--- src/rtl/sync_fifo_param.sv ---
// Single-clock FIFO: registered read data and occupancy-decoded status flags.
// Also provides sticky overflow/underflow flags and a synchronous flush (clr).
module sync_fifo_param #(
   parameter int DATA_W    = 8,
   parameter int DEPTH     = 64,
   parameter int AF_THRESH = DEPTH - 4,
   parameter int AE_THRESH = 4
) (
   input  logic                       clk,
   input  logic                       rst,
   input  logic                       clr,
   input  logic                       wr_en,
   input  logic [DATA_W-1:0]          buf_in,
   input  logic                       rd_en,
   output logic [DATA_W-1:0]          buf_out,
   output logic                       rd_valid,
   output logic                       buf_empty,
   output logic                       buf_full,
   output logic                       almost_empty,
   output logic                       almost_full,
   output logic [$clog2(DEPTH):0]     fifo_counter,
   output logic                       overflow,
   output logic                       underflow
);

   localparam int AW = $clog2(DEPTH);
   localparam logic [AW:0] FULL_CNT = (AW+1)'(DEPTH);
   localparam logic [AW:0] AF_CNT   = (AW+1)'(AF_THRESH);
   localparam logic [AW:0] AE_CNT   = (AW+1)'(AE_THRESH);

   logic [DATA_W-1:0] mem [DEPTH];

   logic [AW-1:0]     wr_ptr_q, wr_ptr_d;
   logic [AW-1:0]     rd_ptr_q, rd_ptr_d;
   logic [AW:0]       count_q, count_d;
   logic [DATA_W-1:0] buf_out_q, buf_out_d;
   logic              rd_valid_q, rd_valid_d;
   logic              overflow_q, overflow_d;
   logic              underflow_q, underflow_d;
   logic              wr_accept, rd_accept;

   // Status flags come straight from the registered occupancy.
   assign buf_empty    = (count_q == '0);
   assign buf_full     = (count_q == FULL_CNT);
   assign almost_empty = (count_q <= AE_CNT);
   assign almost_full  = (count_q >= AF_CNT);
   assign fifo_counter = count_q;
   assign buf_out      = buf_out_q;
   assign rd_valid     = rd_valid_q;
   assign overflow     = overflow_q;
   assign underflow    = underflow_q;

   assign wr_accept = wr_en & ~buf_full & ~clr;
   assign rd_accept = rd_en & ~buf_empty & ~clr;

   always_comb begin
      wr_ptr_d    = wr_ptr_q;
      rd_ptr_d    = rd_ptr_q;
      count_d     = count_q;
      buf_out_d   = buf_out_q;
      rd_valid_d  = 1'b0;
      overflow_d  = overflow_q;
      underflow_d = underflow_q;
      if (clr) begin
         wr_ptr_d    = '0;
         rd_ptr_d    = '0;
         count_d     = '0;
         overflow_d  = 1'b0;
         underflow_d = 1'b0;
      end else begin
         if (wr_accept) wr_ptr_d = wr_ptr_q + 1'b1;
         if (rd_accept) begin
            rd_ptr_d   = rd_ptr_q + 1'b1;
            buf_out_d  = mem[rd_ptr_q];
            rd_valid_d = 1'b1;
         end
         // A simultaneous accepted read and write leaves occupancy unchanged.
         case ({wr_accept, rd_accept})
            2'b10:   count_d = count_q + 1'b1;
            2'b01:   count_d = count_q - 1'b1;
            default: count_d = count_q;
         endcase
         if (wr_en & buf_full)  overflow_d  = 1'b1;
         if (rd_en & buf_empty) underflow_d = 1'b1;
      end
   end

   always_ff @(posedge clk or posedge rst) begin
      if (rst) begin
         wr_ptr_q    <= '0;
         rd_ptr_q    <= '0;
         count_q     <= '0;
         buf_out_q   <= '0;
         rd_valid_q  <= 1'b0;
         overflow_q  <= 1'b0;
         underflow_q <= 1'b0;
      end else begin
         wr_ptr_q    <= wr_ptr_d;
         rd_ptr_q    <= rd_ptr_d;
         count_q     <= count_d;
         buf_out_q   <= buf_out_d;
         rd_valid_q  <= rd_valid_d;
         overflow_q  <= overflow_d;
         underflow_q <= underflow_d;
      end
   end

   // Storage is deliberately left without reset.
   always_ff @(posedge clk) begin
      if (wr_accept) mem[wr_ptr_q] <= buf_in;
   end

endmodule
--- config.mk ---
export PLATFORM = asap7
export DESIGN_NAME = sync_fifo_param
export DESIGN_NICKNAME = d
export VERILOG_FILES = /design/src/rtl/sync_fifo_param.sv
export SDC_FILE = /design/constraint.sdc
export NUM_CORES = 1
export LEC_CHECK = 0
export BUFFER_PORTS_ARGS = -buffer_cell BUFx4_ASAP7_75t_R
export CAP_MARGIN = 20
export CORE_MARGIN = 1.5
export CORE_UTILIZATION = 40
export CORNER = WC
export DETAILED_ROUTE_END_ITERATION = 16
export SLEW_MARGIN = 15
export SYNTH_ARGS = -nofsm -noshare
export SYNTH_HDL_FRONTEND = slang
export SYNTH_SLANG_ARGS = --single-unit
--- constraint.sdc ---
# times in ps, capacitances in fF
create_clock -name clk -period 840 [get_ports clk]
set_input_delay 168 -clock clk [delete_from_list [all_inputs] [get_ports clk]]
set_output_delay 168 -clock clk [all_outputs]
set_load 0.5 [all_outputs]
* Word level (Yosys, flattened, before mapping)
Memories as Yosys holds them, arrays and structs flattened. A register that Yosys moved wholly into a read port is not among the register bits. Cells that the tools add are included.
Storage, ports and cells: bits in registers 22, input bits 13, logic and storage cells 46, memories kept 1, output and inout bits 22, bits in writable memories 512
Memory list:
- mem | depth 64, bits a word 8, read ports 1, clocked after memory_dff 1, wr ports 1, line 31 | logic [DATA_W-1:0] mem [DEPTH];
Operators by class: reductions and logical operators 7, order comparisons 2, multiplexer cells 14, equal/unequal tests 3, add/sub/neg operators 4, bitwise operators 9
Operators with widths (number):
- 6-bit 2-to-1 mux | 4
- 7-bit case mux with 2 select lines | 1
- 6-bit by 1-bit adder with 6-bit output (second input constant) | 2
- 1-bit 2-to-1 mux | 8
- 2-bit nonzero test | 4
- 7-bit by 1-bit adder with 7-bit output (second input constant) | 1
- 7-bit equality test (second input constant) | 1
- 7-bit by 6-bit greater-or-equal comparator with 1-bit output (second input constant) | 1
- 7-bit by 3-bit <= comparator with 1-bit output (second input constant) | 1
- 7-bit zero test | 1
- 7-bit 2-to-1 mux | 1
- 7-bit by 1-bit subtractor with 7-bit output (second input constant) | 1
- 1-bit AND | 6
- 1-bit NOT | 3
- 3-bit nonzero test | 1
- 2-bit by 1-bit equality test with 1-bit output (second input constant) | 1
- 2-bit equality test (second input constant) | 1
- 2-bit AND reduction | 1

* Depth between registers and ports, before layout
Gate-level depths: netlist of run 1.
word-level depth 7, mapped depth 13, gate-level depth less buffers 12

* Worst setup path before layout of run 1
OpenSTA, ideal clock, no wires.
path kind register to register, from register count_q[4], in the netlist fifo_counter[4], to register count_q[6], in the netlist fifo_counter[6], path slack 203.0 ps, library setup time 35.5 ps, required time 804.5 ps, arrival 601.5 ps, cell stages (with the launch flop) 13, period minus slack after synthesis 637.0 ps, cells stage by stage DFFASRHQNx1 > AND5x2 > AND2x4 > OR3x2 > INVx2 > NAND2x2 > INVx3 > FAx1 > OR3x1 > OR2x2 > AO22x1 > OAI21x1 > AND3x1
Between the ends: longest elaborated chain between the ends 7, elaborated cells between the ends (all ways) 15
RTL lines:
- start, declared | line 35 | logic [AW:0] count_q, count_d;
- start signal, assigned | line 100 | count_q <= count_d;
- 7-bit zero test (*) | line 43 | assign buf_empty = (count_q == '0);
- net buf_empty | line 17 | output logic buf_empty,
- 1-bit NOT (*) | line 54 | assign rd_accept = rd_en & ~buf_empty & ~clr;
- 1-bit AND (*) (2 in a row) | line 54
- 2-bit by 1-bit equality test with 1-bit output or 2-bit equality test (tied branches) | line 78 | case ({wr_accept, rd_accept})
- 7-bit case mux with 2 select lines | line 78
- 7-bit 2-to-1 mux | line 64 | if (clr) begin
Mark *: on every way through the listed nets, which the timed path passes. The rest lies on a longest branch. A chain may end at the register's enable or synchronous reset.

* Worst setup path in the final report of run 1
from register count_q[2], in the netlist fifo_counter[2], to register count_q[6], in the netlist fifo_counter[6]
Between the ends: longest elaborated chain between the ends 7, elaborated cells between the ends (all ways) 15
RTL lines (line):
- 7-bit equality test or 7-bit zero test (tied branches) | 44, 43
- 1-bit NOT (on tied branches) | 53, 54
- 1-bit AND (on tied branches) (2 in a row) | 53, 54
- 2-bit by 1-bit equality test with 1-bit output or 2-bit equality test (tied branches) | 78
- 7-bit case mux with 2 select lines | 78
- 7-bit 2-to-1 mux | 64
Parallel ways exist; a longest one is shown, timed or not.

==> flow_summary_export.csv, run 1 <==
group,metric,value,unit
worst_setup_path,cp_max_fo,13,
synth,synth_cells,2997,
timing,rsz0062_at_grt,"false",
route,wl_m2,3794,um
clock_network,cts_max_level,2,
finish,layout_common_cells,"DFFHQNx1 (512), NAND2x1 (501), OA21x2 (395)",
global_route,grt_pass1_wl,13250,um
clock_network,clock_latency,131,ps
pwr,peakVddDrop,0.001806,V
route,routed_wl,8958,um
global_route,grt_pass1_vias,22670,
pwr,power_leakage,5.050,uW
clock_network,postCtsSetupRepairBufs,0,
synth,ys_seq_area_share,42.07,%
finish,layout_commonest_cell,"DFFHQNx1",
clock_network,cts.sinks,542,
global_route,grt_overflow,0,
worst_setup_path,cp_slowest_cell,"DFFASRHQNx1",
pwr,p_clk_share,27.1,%
floorplan,rows,113,
route,vias,25820,
route,drt_iter0_drc,558,
timing,max_freq,1370,MHz
pwr,p_int,1208,uW
pwr,power_frac_comb,34.1,%
global_route,grt_max_degree,79,
clock_network,ctsRootBufferMaster,"BUFx8",
clock_network,cts_tree,"done",
synth,ys_types,41,
floorplan,die_w,33.90,um
pwr,p_sw_share,30.81,%
timing,timing.hold.ws,75.79,ps
timing,hold_viol,0,
finish,num-nets-final,2896,
floorplan,die_area,1149,um2
outcome,status,"completed",
placed_design,dp_cells,3127,
clock_network,cts_resized,0,
placed_design,numPortBuffers,34,
pwr,power.switching,540.2,uW
floorplan,initial_core_util,40.60,%
synth,synth_warnings,1,
timing,finalSetupViolCount,0,
timing,post-route-period-util,86.87,%
worst_setup_path,worstPathRequired,942,ps
floorplan,core-area,940.7,um2
finish,fin_util,41.50,%
floorplan,ioPinCount,35,
pwr,power_density,4490,nW/um2
clock_network,cts_buffers,34,
route,route.m3.wl,4281,um
route,drt_pass1_iterations,4,
synth,avgSynthCellArea,0.1274,um2
clock_network,clkTransAtPathRegs,22,ps
route,wl_per_cell,2.811,um
synth,syn_area,381.9,um2
finish,num-fill-cells,4428,
worst_setup_path,slowest_delay,134,ps
clock_network,clockBufferDepth,3,
pwr,seqPwrFrac,38.7,%
placed_design,place_hpwl,5666,um
route,routed_via_density,8.100,
timing,drv_slew,0,
worst_setup_path,start_kind,"register",
clock_network,cts_hold_buffers,0,
pwr,p_total,1753,uW
worst_setup_path,crit_buf_inv,2,
worst_setup_path,critPathKind,"register to register",
timing,period_needed,729.7,ps
timing,max_slew_margin,19.01,%
run,drv_cap,0,
worst_setup_path,cp.arrival,832,ps
timing,tns,0,ps
finish,final_cells,3187,
placed_design,gp_congestion,0.5737,
finish,n_antenna_cell,0,
floorplan,die_y,33.90,um
route,dr_wl_m4,756,um
route,drc_errors,0,
timing,tightest_slew,259.2,ps
synth,synth-seq-cells,542,
worst_setup_path,path_cells,"AND5x2 -> AND2x4 -> OR3x2 -> INVx2 -> NAND2x2 -> INVx3 -> FAx1 -> AND4x1 -> OR3x1 -> AO22x1 -> AO221x1 -> AND3x1",
global_route,grt_use_total,9.048,%
route,antenna_left,0,
worst_setup_path,end_kind,"register",
timing,skew,11.49,ps
worst_setup_path,crit_family,"simple AND/OR/NAND/NOR gates",
finish,area.growth.synth_to_final,2.233,%
worst_hold_path,worstHoldPathType,"primary input to register",
finish,drive_above_1_share,29.03,%
-- kinds of logic after synthesis --
family | Yosys count | synth area share [%]
xor gates and xnor gates | 3 | 0.1298
buffers and inverters | 530 | 9.223
DFF | 542 | 42.07
other | 1 | 0.01145
adders and majority gates | 1 | 0.05345
and+or+nand+nor | 887 | 21.20
AOI/OAI and AO/OA | 1033 | 27.31
-- flip-flops by register name, indices dropped and copies added, names as in the netlist --
signal / cells
mem: 512
buf_out: 8
fifo_counter: 7
rd_ptr_q: 6
wr_ptr_q: 6
overflow: 1
rd_valid: 1
underflow: 1
-- stage by stage --
step / setup WS (ps) / instance area [um2]
2_1_floorplan: 203.0 / 383.2
3_3_place_gp: 128.9 / 375.8
3_5_place_dp: 122.2 / 375.8
4_1_cts: 123.6 / 389.9
5_1_grt: 97.65 / 390.5
6_report: 110.3 / 390.5
-- layout make-up --
class                   instances  area [um2]  share of cell area [%]
inverters                     264       11.72                   3.002
well taps                     283       8.252                   2.114
flip-flops and latches        542       160.7                   41.15
clock inverters                 1      0.3208                 0.08215
clock buffers                  57       13.75                   3.521
multi-input cells            1924       186.0                   47.63
repair buffers                 86       8.442                   2.162
tie cells                      30       1.312                  0.3361
-- final timing paths --
kind                            slack, ps               to  depth (start not counted)             from
worst max-delay path                  110  fifo_counter[6]                         12  fifo_counter[2]
worst min-delay path                   76      rd_ptr_q[3]                          2              clr
worst max register to register        110  fifo_counter[6]                         12  fifo_counter[2]
worst min register to register         82       mem[41][5]                          1       mem[41][5]
max in group asynchronous             678       buf_out[7]                          2              rst
min in group asynchronous             102         rd_valid                          2              rst
-- cells in the mapped netlist --
library cell  instances  area, um2
AND2x2               27      2.362
AND2x4               19      2.770
AND3x1               31      2.712
AND4x1               10      1.021
AND5x2                1     0.2916
AO21x1              382      33.42
AO221x1               5     0.7290
AO22x1               13      1.706
AO31x2                1     0.2333
AO32x1               17      1.983
AO33x2                9      1.312
AOI21x1               5     0.5832
BUFx12f               8      2.100
BUFx2               185      13.49
BUFx3                45      3.937
BUFx4f                1     0.1166
BUFx6f               27      3.937
DFFASRHQNx1          30      11.37
DFFHQNx1            512      149.3
FAx1                  1     0.2041
INVx1               258      11.28
INVx2                 5     0.2916
INVx3                 1    0.07290
NAND2x1             501      43.83
NAND2x2              14      2.041
NOR2x1              175      15.31
NOR2x2                1     0.1458
NOR3x1                1     0.1604
OA211x2             195      22.74
OA21x2              395      40.31
OAI21x1              11      1.283
OR2x2                25      2.187
OR2x6                 1     0.1750
OR3x1                29      2.537
OR3x2                 1     0.1021
OR4x1                42      4.287
OR4x2                 1     0.1166
OR5x1                 8     0.9331
TIEHIx1               1    0.04374
XNOR2x1               1     0.1750
XNOR2x2               2     0.3208
-- power groups by stage --
| stage | Clock, uW | Sequential [uW] | Combinational (uW) |
|---|---|---|---|
| after global routing | 498 | 681 | 622 |
| after detailed placement | 0 | 698 | 589 |
| final | 476 | 679 | 598 |
| after CTS | 480 | 679 | 591 |
| after global placement | 0 | 697 | 587 |
| after floorplan | 0 | 691 | 502 |
-- per-layer routing --
| layer | vias up | part of all wire [%] | global-route usage (%) |
|---|---|---|---|
| M1 | 9724 | - | - |
| M2 | 14670 | 42 | 23.14 |
| M3 | 1331 | 48 | 18.13 |
| M4 | 87 | 8.4 | 1.497 |
| M5 | 0 | 1.4 | 1.079 |
| M6 | 0 | 0 | 0 |
| M7 | - | 0 | 0 |
Note: power is estimated with default switching activity, not from simulation.
==> run 2: changes to the inputs <==
MAX_ROUTING_LAYER = M5   (was default)
==> flow_summary_export.csv, run 2 (synthesis gave the netlist of run 1 again) <==
group,metric,value,unit
timing,max_freq,1377,MHz
timing,skew,19.68,ps
floorplan,ioPinCount,35,
clock_network,cts_resized,0,
run,drv_cap,0,
finish,num-fill-cells,4520,
clock_network,cts_buffers,31,
placed_design,numPortBuffers,34,
floorplan,rows,113,
route,top_layer_used,"M5",
finish,final_cells,3189,
worst_setup_path,reg2reg_depth,7,
finish,layout_commonest_cell,"DFFHQNx1",
finish,area.growth.synth_to_final,2.256,%
route,antenna_left,0,
clock_network,cts_max_level,1,
worst_setup_path,worstSetupEndpoint,"mem[2][0]",
worst_setup_path,reg2reg_from,"fifo_counter[2]",
clock_network,cts_tree,"done",
placed_design,place_hpwl,5698,um
timing,max_slew_margin,17.69,%
timing,rsz0062_at_grt,"false",
route,wl_m2,3771,um
route,drt_iter0_drc,638,
finish,drive_above_1_share,29.08,%
timing,period_needed,726.3,ps
pwr,power_density,4468,nW/um2
global_route,grt_overflow,0,
placed_design,gp_congestion,0.6329,
route,routed_via_density,8.069,
finish,seq_area,160.7,um2
route,routed_wl,8911,um
placed_design,dp_cells,3129,
clock_network,clkTransAtPathRegs,24,ps
finish,n_antenna_cell,0,
worst_setup_path,start_kind,"register",
finish,multi_input_area,186.0,um2
floorplan,initial_core_util,40.60,%
route,vias,25730,
finish,largest_reg_flops,512,
worst_hold_path,worstHoldPathType,"primary input to async pin",
finish,num-nets-final,2895,
worst_setup_path,end_kind,"register",
global_route,grt_pass1_vias,22520,
floorplan,die_w,33.90,um
worst_setup_path,r2r_setup_slack,114,ps
timing,finalSetupViolCount,0,
clock_network,ctsRootBufferMaster,"BUFx8",
route,dr_wl_m4,781,um
route,route.m3.wl,4219,um
pwr,peakVddDrop,0.003178,V
pwr,power_leakage,5.048,uW
clock_network,cts_hold_buffers,0,
timing,tns,0,ps
route,drt_pass1_iterations,4,
timing,post-route-period-util,86.47,%
clock_network,clock_latency,155,ps
clock_network,cts.sinks,542,
global_route,grt_pass1_wl,13200,um
worst_setup_path,critPathKind,"register to register",
route,wl_per_cell,2.794,um
timing,drv_slew,0,
floorplan,die_area,1149,um2
finish,layout_common_cells,"DFFHQNx1 (512), NAND2x1 (501), OA21x2 (395)",
pwr,p_total,1745,uW
worst_setup_path,cp_max_fo,13,
timing,hold_viol,0,
finish,largest_register,"mem",
outcome,status,"completed",
route,drc_errors,0,
clock_network,postCtsSetupRepairBufs,0,
worst_setup_path,cp.arrival,846,ps
clock_network,clockBufferDepth,3,
global_route,grt_use_total,11.69,%
worst_setup_path,worstPathRequired,959,ps
floorplan,die_y,33.90,um
worst_setup_path,r2r_end,"mem[2][0]",
timing,tightest_slew,263.4,ps
worst_setup_path,startpoint,"fifo_counter[2]",
global_route,grt_max_degree,79,
floorplan,core-area,940.7,um2
[run 2: area by class of cell]
| cell class | instances | area share, % |
|---|---|---|
| timing repair buffer | 88 | 2.218 |
| tie | 30 | 0.3360 |
| tap | 283 | 2.113 |
| inverter | 264 | 3.002 |
| clock inverter | 10 | 0.3397 |
| multi-input combinational | 1924 | 47.62 |
| sequential | 542 | 41.14 |
| clock buffer | 48 | 3.229 |
[run 2: per-stage QoR]
step	setup WS [ps]	util, %	area [um2]	hold WS (ps)
CTS	122.3	41.45	389.9	38.62
floorplan	203.0	-	383.2	76.96
detailed placement	126.2	39.96	376.0	81.48
finish	113.7	41.51	390.5	44.90
global placement	131.4	39.96	376.0	79.93
global route	96.96	41.51	390.5	39.75
[run 2: where the power goes]
part	total [uW]	internal (uW)	switching [uW]	leakage (uW)
Sequential	678	650	26.5	1.64
Combinational	598	295	299	3.12
Clock	469	254	215	0.285
Total	1740	1200	541	5.05
[run 2: per-layer routing]
metal  up-vias  global-route usage, %
M7           -                      -
M6           0                      -
M5           0                  1.100
M4          91                  1.577
M3        1356                  17.95
M2       14560                  22.92
M1        9725                      -
[run 2: how the worst min path moves through the flow]
stage / startpoint / endpoint
final: rst / rd_valid
after global routing: rst / rd_valid
after CTS: rst / fifo_counter[4]
after detailed placement: mem[41][5] / mem[41][5]
after global placement: mem[41][5] / mem[41][5]
after floorplan: mem[41][3] / mem[41][3]
[run 2: worst max-delay path: stages (launching register included)]
cell	delay (ps)
DFFASRHQNx1	133
AND5x2	87
AND3x1	78
NOR2x2	56
AND4x1	96
BUFx3	76
NAND2x1	93
OA21x2	63
==> run 3: changes to the inputs <==
ABC_AREA = 1   (was default)
CTS_CLUSTER_SIZE = 40   (was default)
==> flow_summary_export.csv, run 3 <==
group,metric,value,unit
timing,tns,0,ps
pwr,power.switching,577.7,uW
synth,ys_types,37,
worst_setup_path,critPathKind,"register to register",
synth,yosysTopAreaCellShare,38.90,%
clock_network,cts_resized,0,
timing,finalSetupViolCount,0,
pwr,p_sw_share,33.16,%
pwr,power_frac_comb,34.7,%
timing,skew,18.59,ps
route,routed_via_density,7.965,
clock_network,cts_hold_buffers,0,
pwr,power_leakage,5.164,uW
global_route,grt_max_degree,78,
placed_design,gp_congestion,0.6229,
clock_network,postCtsSetupRepairBufs,0,
timing,max_freq,1415,MHz
finish,area.growth.synth_to_final,3.184,%
clock_network,cts_max_level,1,
placed_design,place_hpwl,5844,um
clock_network,clock_latency,152,ps
worst_hold_path,worstHoldPathType,"primary input to register",
finish,num-nets-final,2964,
synth,synth_area_leaders,"DFFHQNx1 (39%), AO21x1 (14%), NOR2x1 (8.3%), NAND2x1 (8.3%), OA21x2 (7.7%)",
floorplan,ioPinCount,35,
synth,avgSynthCellArea,0.1261,um2
synth,yosys.area_share.simple,19.67,%
floorplan,die_w,33.98,um
finish,n_antenna_cell,0,
floorplan,die_area,1154,um2
clock_network,cts_tree,"done",
floorplan,core-area,952.4,um2
route,vias,25960,
floorplan,rows,114,
floorplan,die_y,33.98,um
finish,largest_reg_flops,512,
finish,num-fill-cells,4633,
timing,drv_slew,0,
finish,layout_common_cells,"AO21x1 (620), DFFHQNx1 (512), NOR2x1 (366)",
synth,syn_area,383.8,um2
synth,synth_warnings,1,
worst_setup_path,start_kind,"register",
synth,synth_comb_area_leader,"compound AO/OA/AOI/OAI gates",
synth,synthFlopType,"DFFHQNx1",
timing,post-route-period-util,84.13,%
finish,drive_above_1_share,18.03,%
timing,period_needed,706.7,ps
synth,synth_top_area_cell,"DFFHQNx1",
synth,synth_cells,3044,
timing,tightest_slew,265.6,ps
worst_setup_path,cp.arrival,812,ps
synth,synth-seq-cells,542,
synth,yosys-top-cells-count,"AO21x1 (620), DFFHQNx1 (512), NOR2x1 (366)",
route,wl_per_cell,2.865,um
clock_network,clkTransAtPathRegs,30,ps
clock_network,clockBufferDepth,3,
route,routed_wl,9336,um
route,drt_pass1_iterations,4,
worst_setup_path,worstPathRequired,945,ps
pwr,seqPwrFrac,38.7,%
floorplan,initial_core_util,40.30,%
synth,synth_compound_area_share,29.94,%
synth,yosysMostFrequentCell,"AO21x1",
worst_setup_path,slowest_delay,158,ps
placed_design,numPortBuffers,34,
route,antenna_left,0,
clock_network,cts_buffers,31,
finish,fin_util,41.58,%
timing,rsz0062_at_grt,"false",
global_route,grt_overflow,0,
global_route,grt_pass1_wl,13640,um
route,drc_errors,0,
synth,async_reset_ff_share,5.535,%
worst_setup_path,end_kind,"register",
pwr,peakVddDrop,0.002365,V
synth,synth_xor_area_share,0.2963,%
clock_network,ctsRootBufferMaster,"BUFx8",
timing,hold_viol,0,
route,drt_iter0_drc,438,
pwr,power_density,4399,nW/um2
timing,max_slew_margin,17.00,%
worst_setup_path,cp_slowest_cell,"DFFASRHQNx1",
synth,synthAdderAreaFrac,0.05318,%
run,drv_cap,0,
pwr,p_clk_share,26.6,%
global_route,grt_pass1_vias,22600,
finish,layout_commonest_cell,"AO21x1",
worst_setup_path,cp_max_fo,77,
outcome,status,"completed",
global_route,grt_use_total,12.22,%
synth,ys_seq_area_share,41.86,%
clock_network,cts.sinks,542,
pwr,p_int,1159,uW
finish,largest_register,"mem",
worst_setup_path,path_cells,"BUFx2 -> BUFx6f -> OA21x2 -> OA21x2 -> OAI21x1 -> NOR2x1 -> OAI21x1 -> AOI21x1 -> NOR2x1 -> AOI21x1",
-- run 3: layout make-up --
class	count	area (um2)	area share, %
multi-input cells	1993	191.7	48.41
flip-flops and latches	542	160.7	40.57
clock buffers	48	12.50	3.155
inverters	256	11.61	2.930
repair buffers	96	9.258	2.338
well taps	286	8.340	2.106
tie cells	30	1.312	0.3313
clock inverters	8	0.6269	0.1583
-- run 3: kinds of logic (layout without fill, tap and decap cells) --
logic type / Yosys count / in the layout
fa+ha+maj: 1 / 1
flops: 542 / 542
simple gates: 832 / 832
other cells: 1 / 30
compound gates: 1153 / 1153
buf+inv: 508 / 408
xor+xnor: 7 / 7
-- run 3: layer usage --
metal,wire length [um],track usage (%),vias up
M2,3858,23.31,14780
M6,0,-,0
M5,156,1.027,0
M7,0,-,-
M4,767,1.554,121
M1,-,-,9725
M3,4554,19.52,1327
-- run 3: path summary, 6_finish.rpt --
| path | from | endpoint | slack (ps) | cells past startpoint |
|---|---|---|---|---|
| max reg2reg | rd_ptr_q[0] | buf_out[3] | 133 | 10 |
| min | wr_en | overflow | 81 | 3 |
| max | rd_ptr_q[0] | buf_out[3] | 133 | 10 |
| max in group asynchronous | rst | rd_ptr_q[0] | 691 | 2 |
| min in group asynchronous | rst | underflow | 82 | 2 |
| min reg2reg | mem[61][1] | mem[61][1] | 94 | 2 |
-- run 3: worst max-delay path: cells and delay by family, from the launching register on --
family | cells | cell delay, ps
AO/OA/AOI/OAI | 6 | 193
AND/OR/NAND/NOR | 2 | 68
flip-flops | 1 | 158
buffers and inverters | 2 | 179
-- run 3: power groups by stage --
stage | clock network (uW) | logic [uW] | registers, uW
after floorplan | 0 | 507 | 689
after global placement | 0 | 601 | 694
after detailed placement | 0 | 603 | 695
after CTS | 465 | 604 | 675
after global routing | 483 | 633 | 676
final | 463 | 605 | 674
-- run 3: stage by stage --
stage | hold WS (ps) | cells | setup slack [ps] | cell area [um2] | power, uW
after floorplan | 90.27 | 3073 | 238.5 | 385.1 | 1195
after global placement | 92.74 | 3195 | 86.79 | 381.9 | 1295
after detailed placement | 93.92 | 3195 | 83.90 | 381.9 | 1298
after CTS | 78.83 | 3251 | 148.4 | 395.0 | 1744
after global routing | 73.55 | 3259 | 118.3 | 396.0 | 1792
final | 81.44 | 3259 | 133.3 | 396.0 | 1742
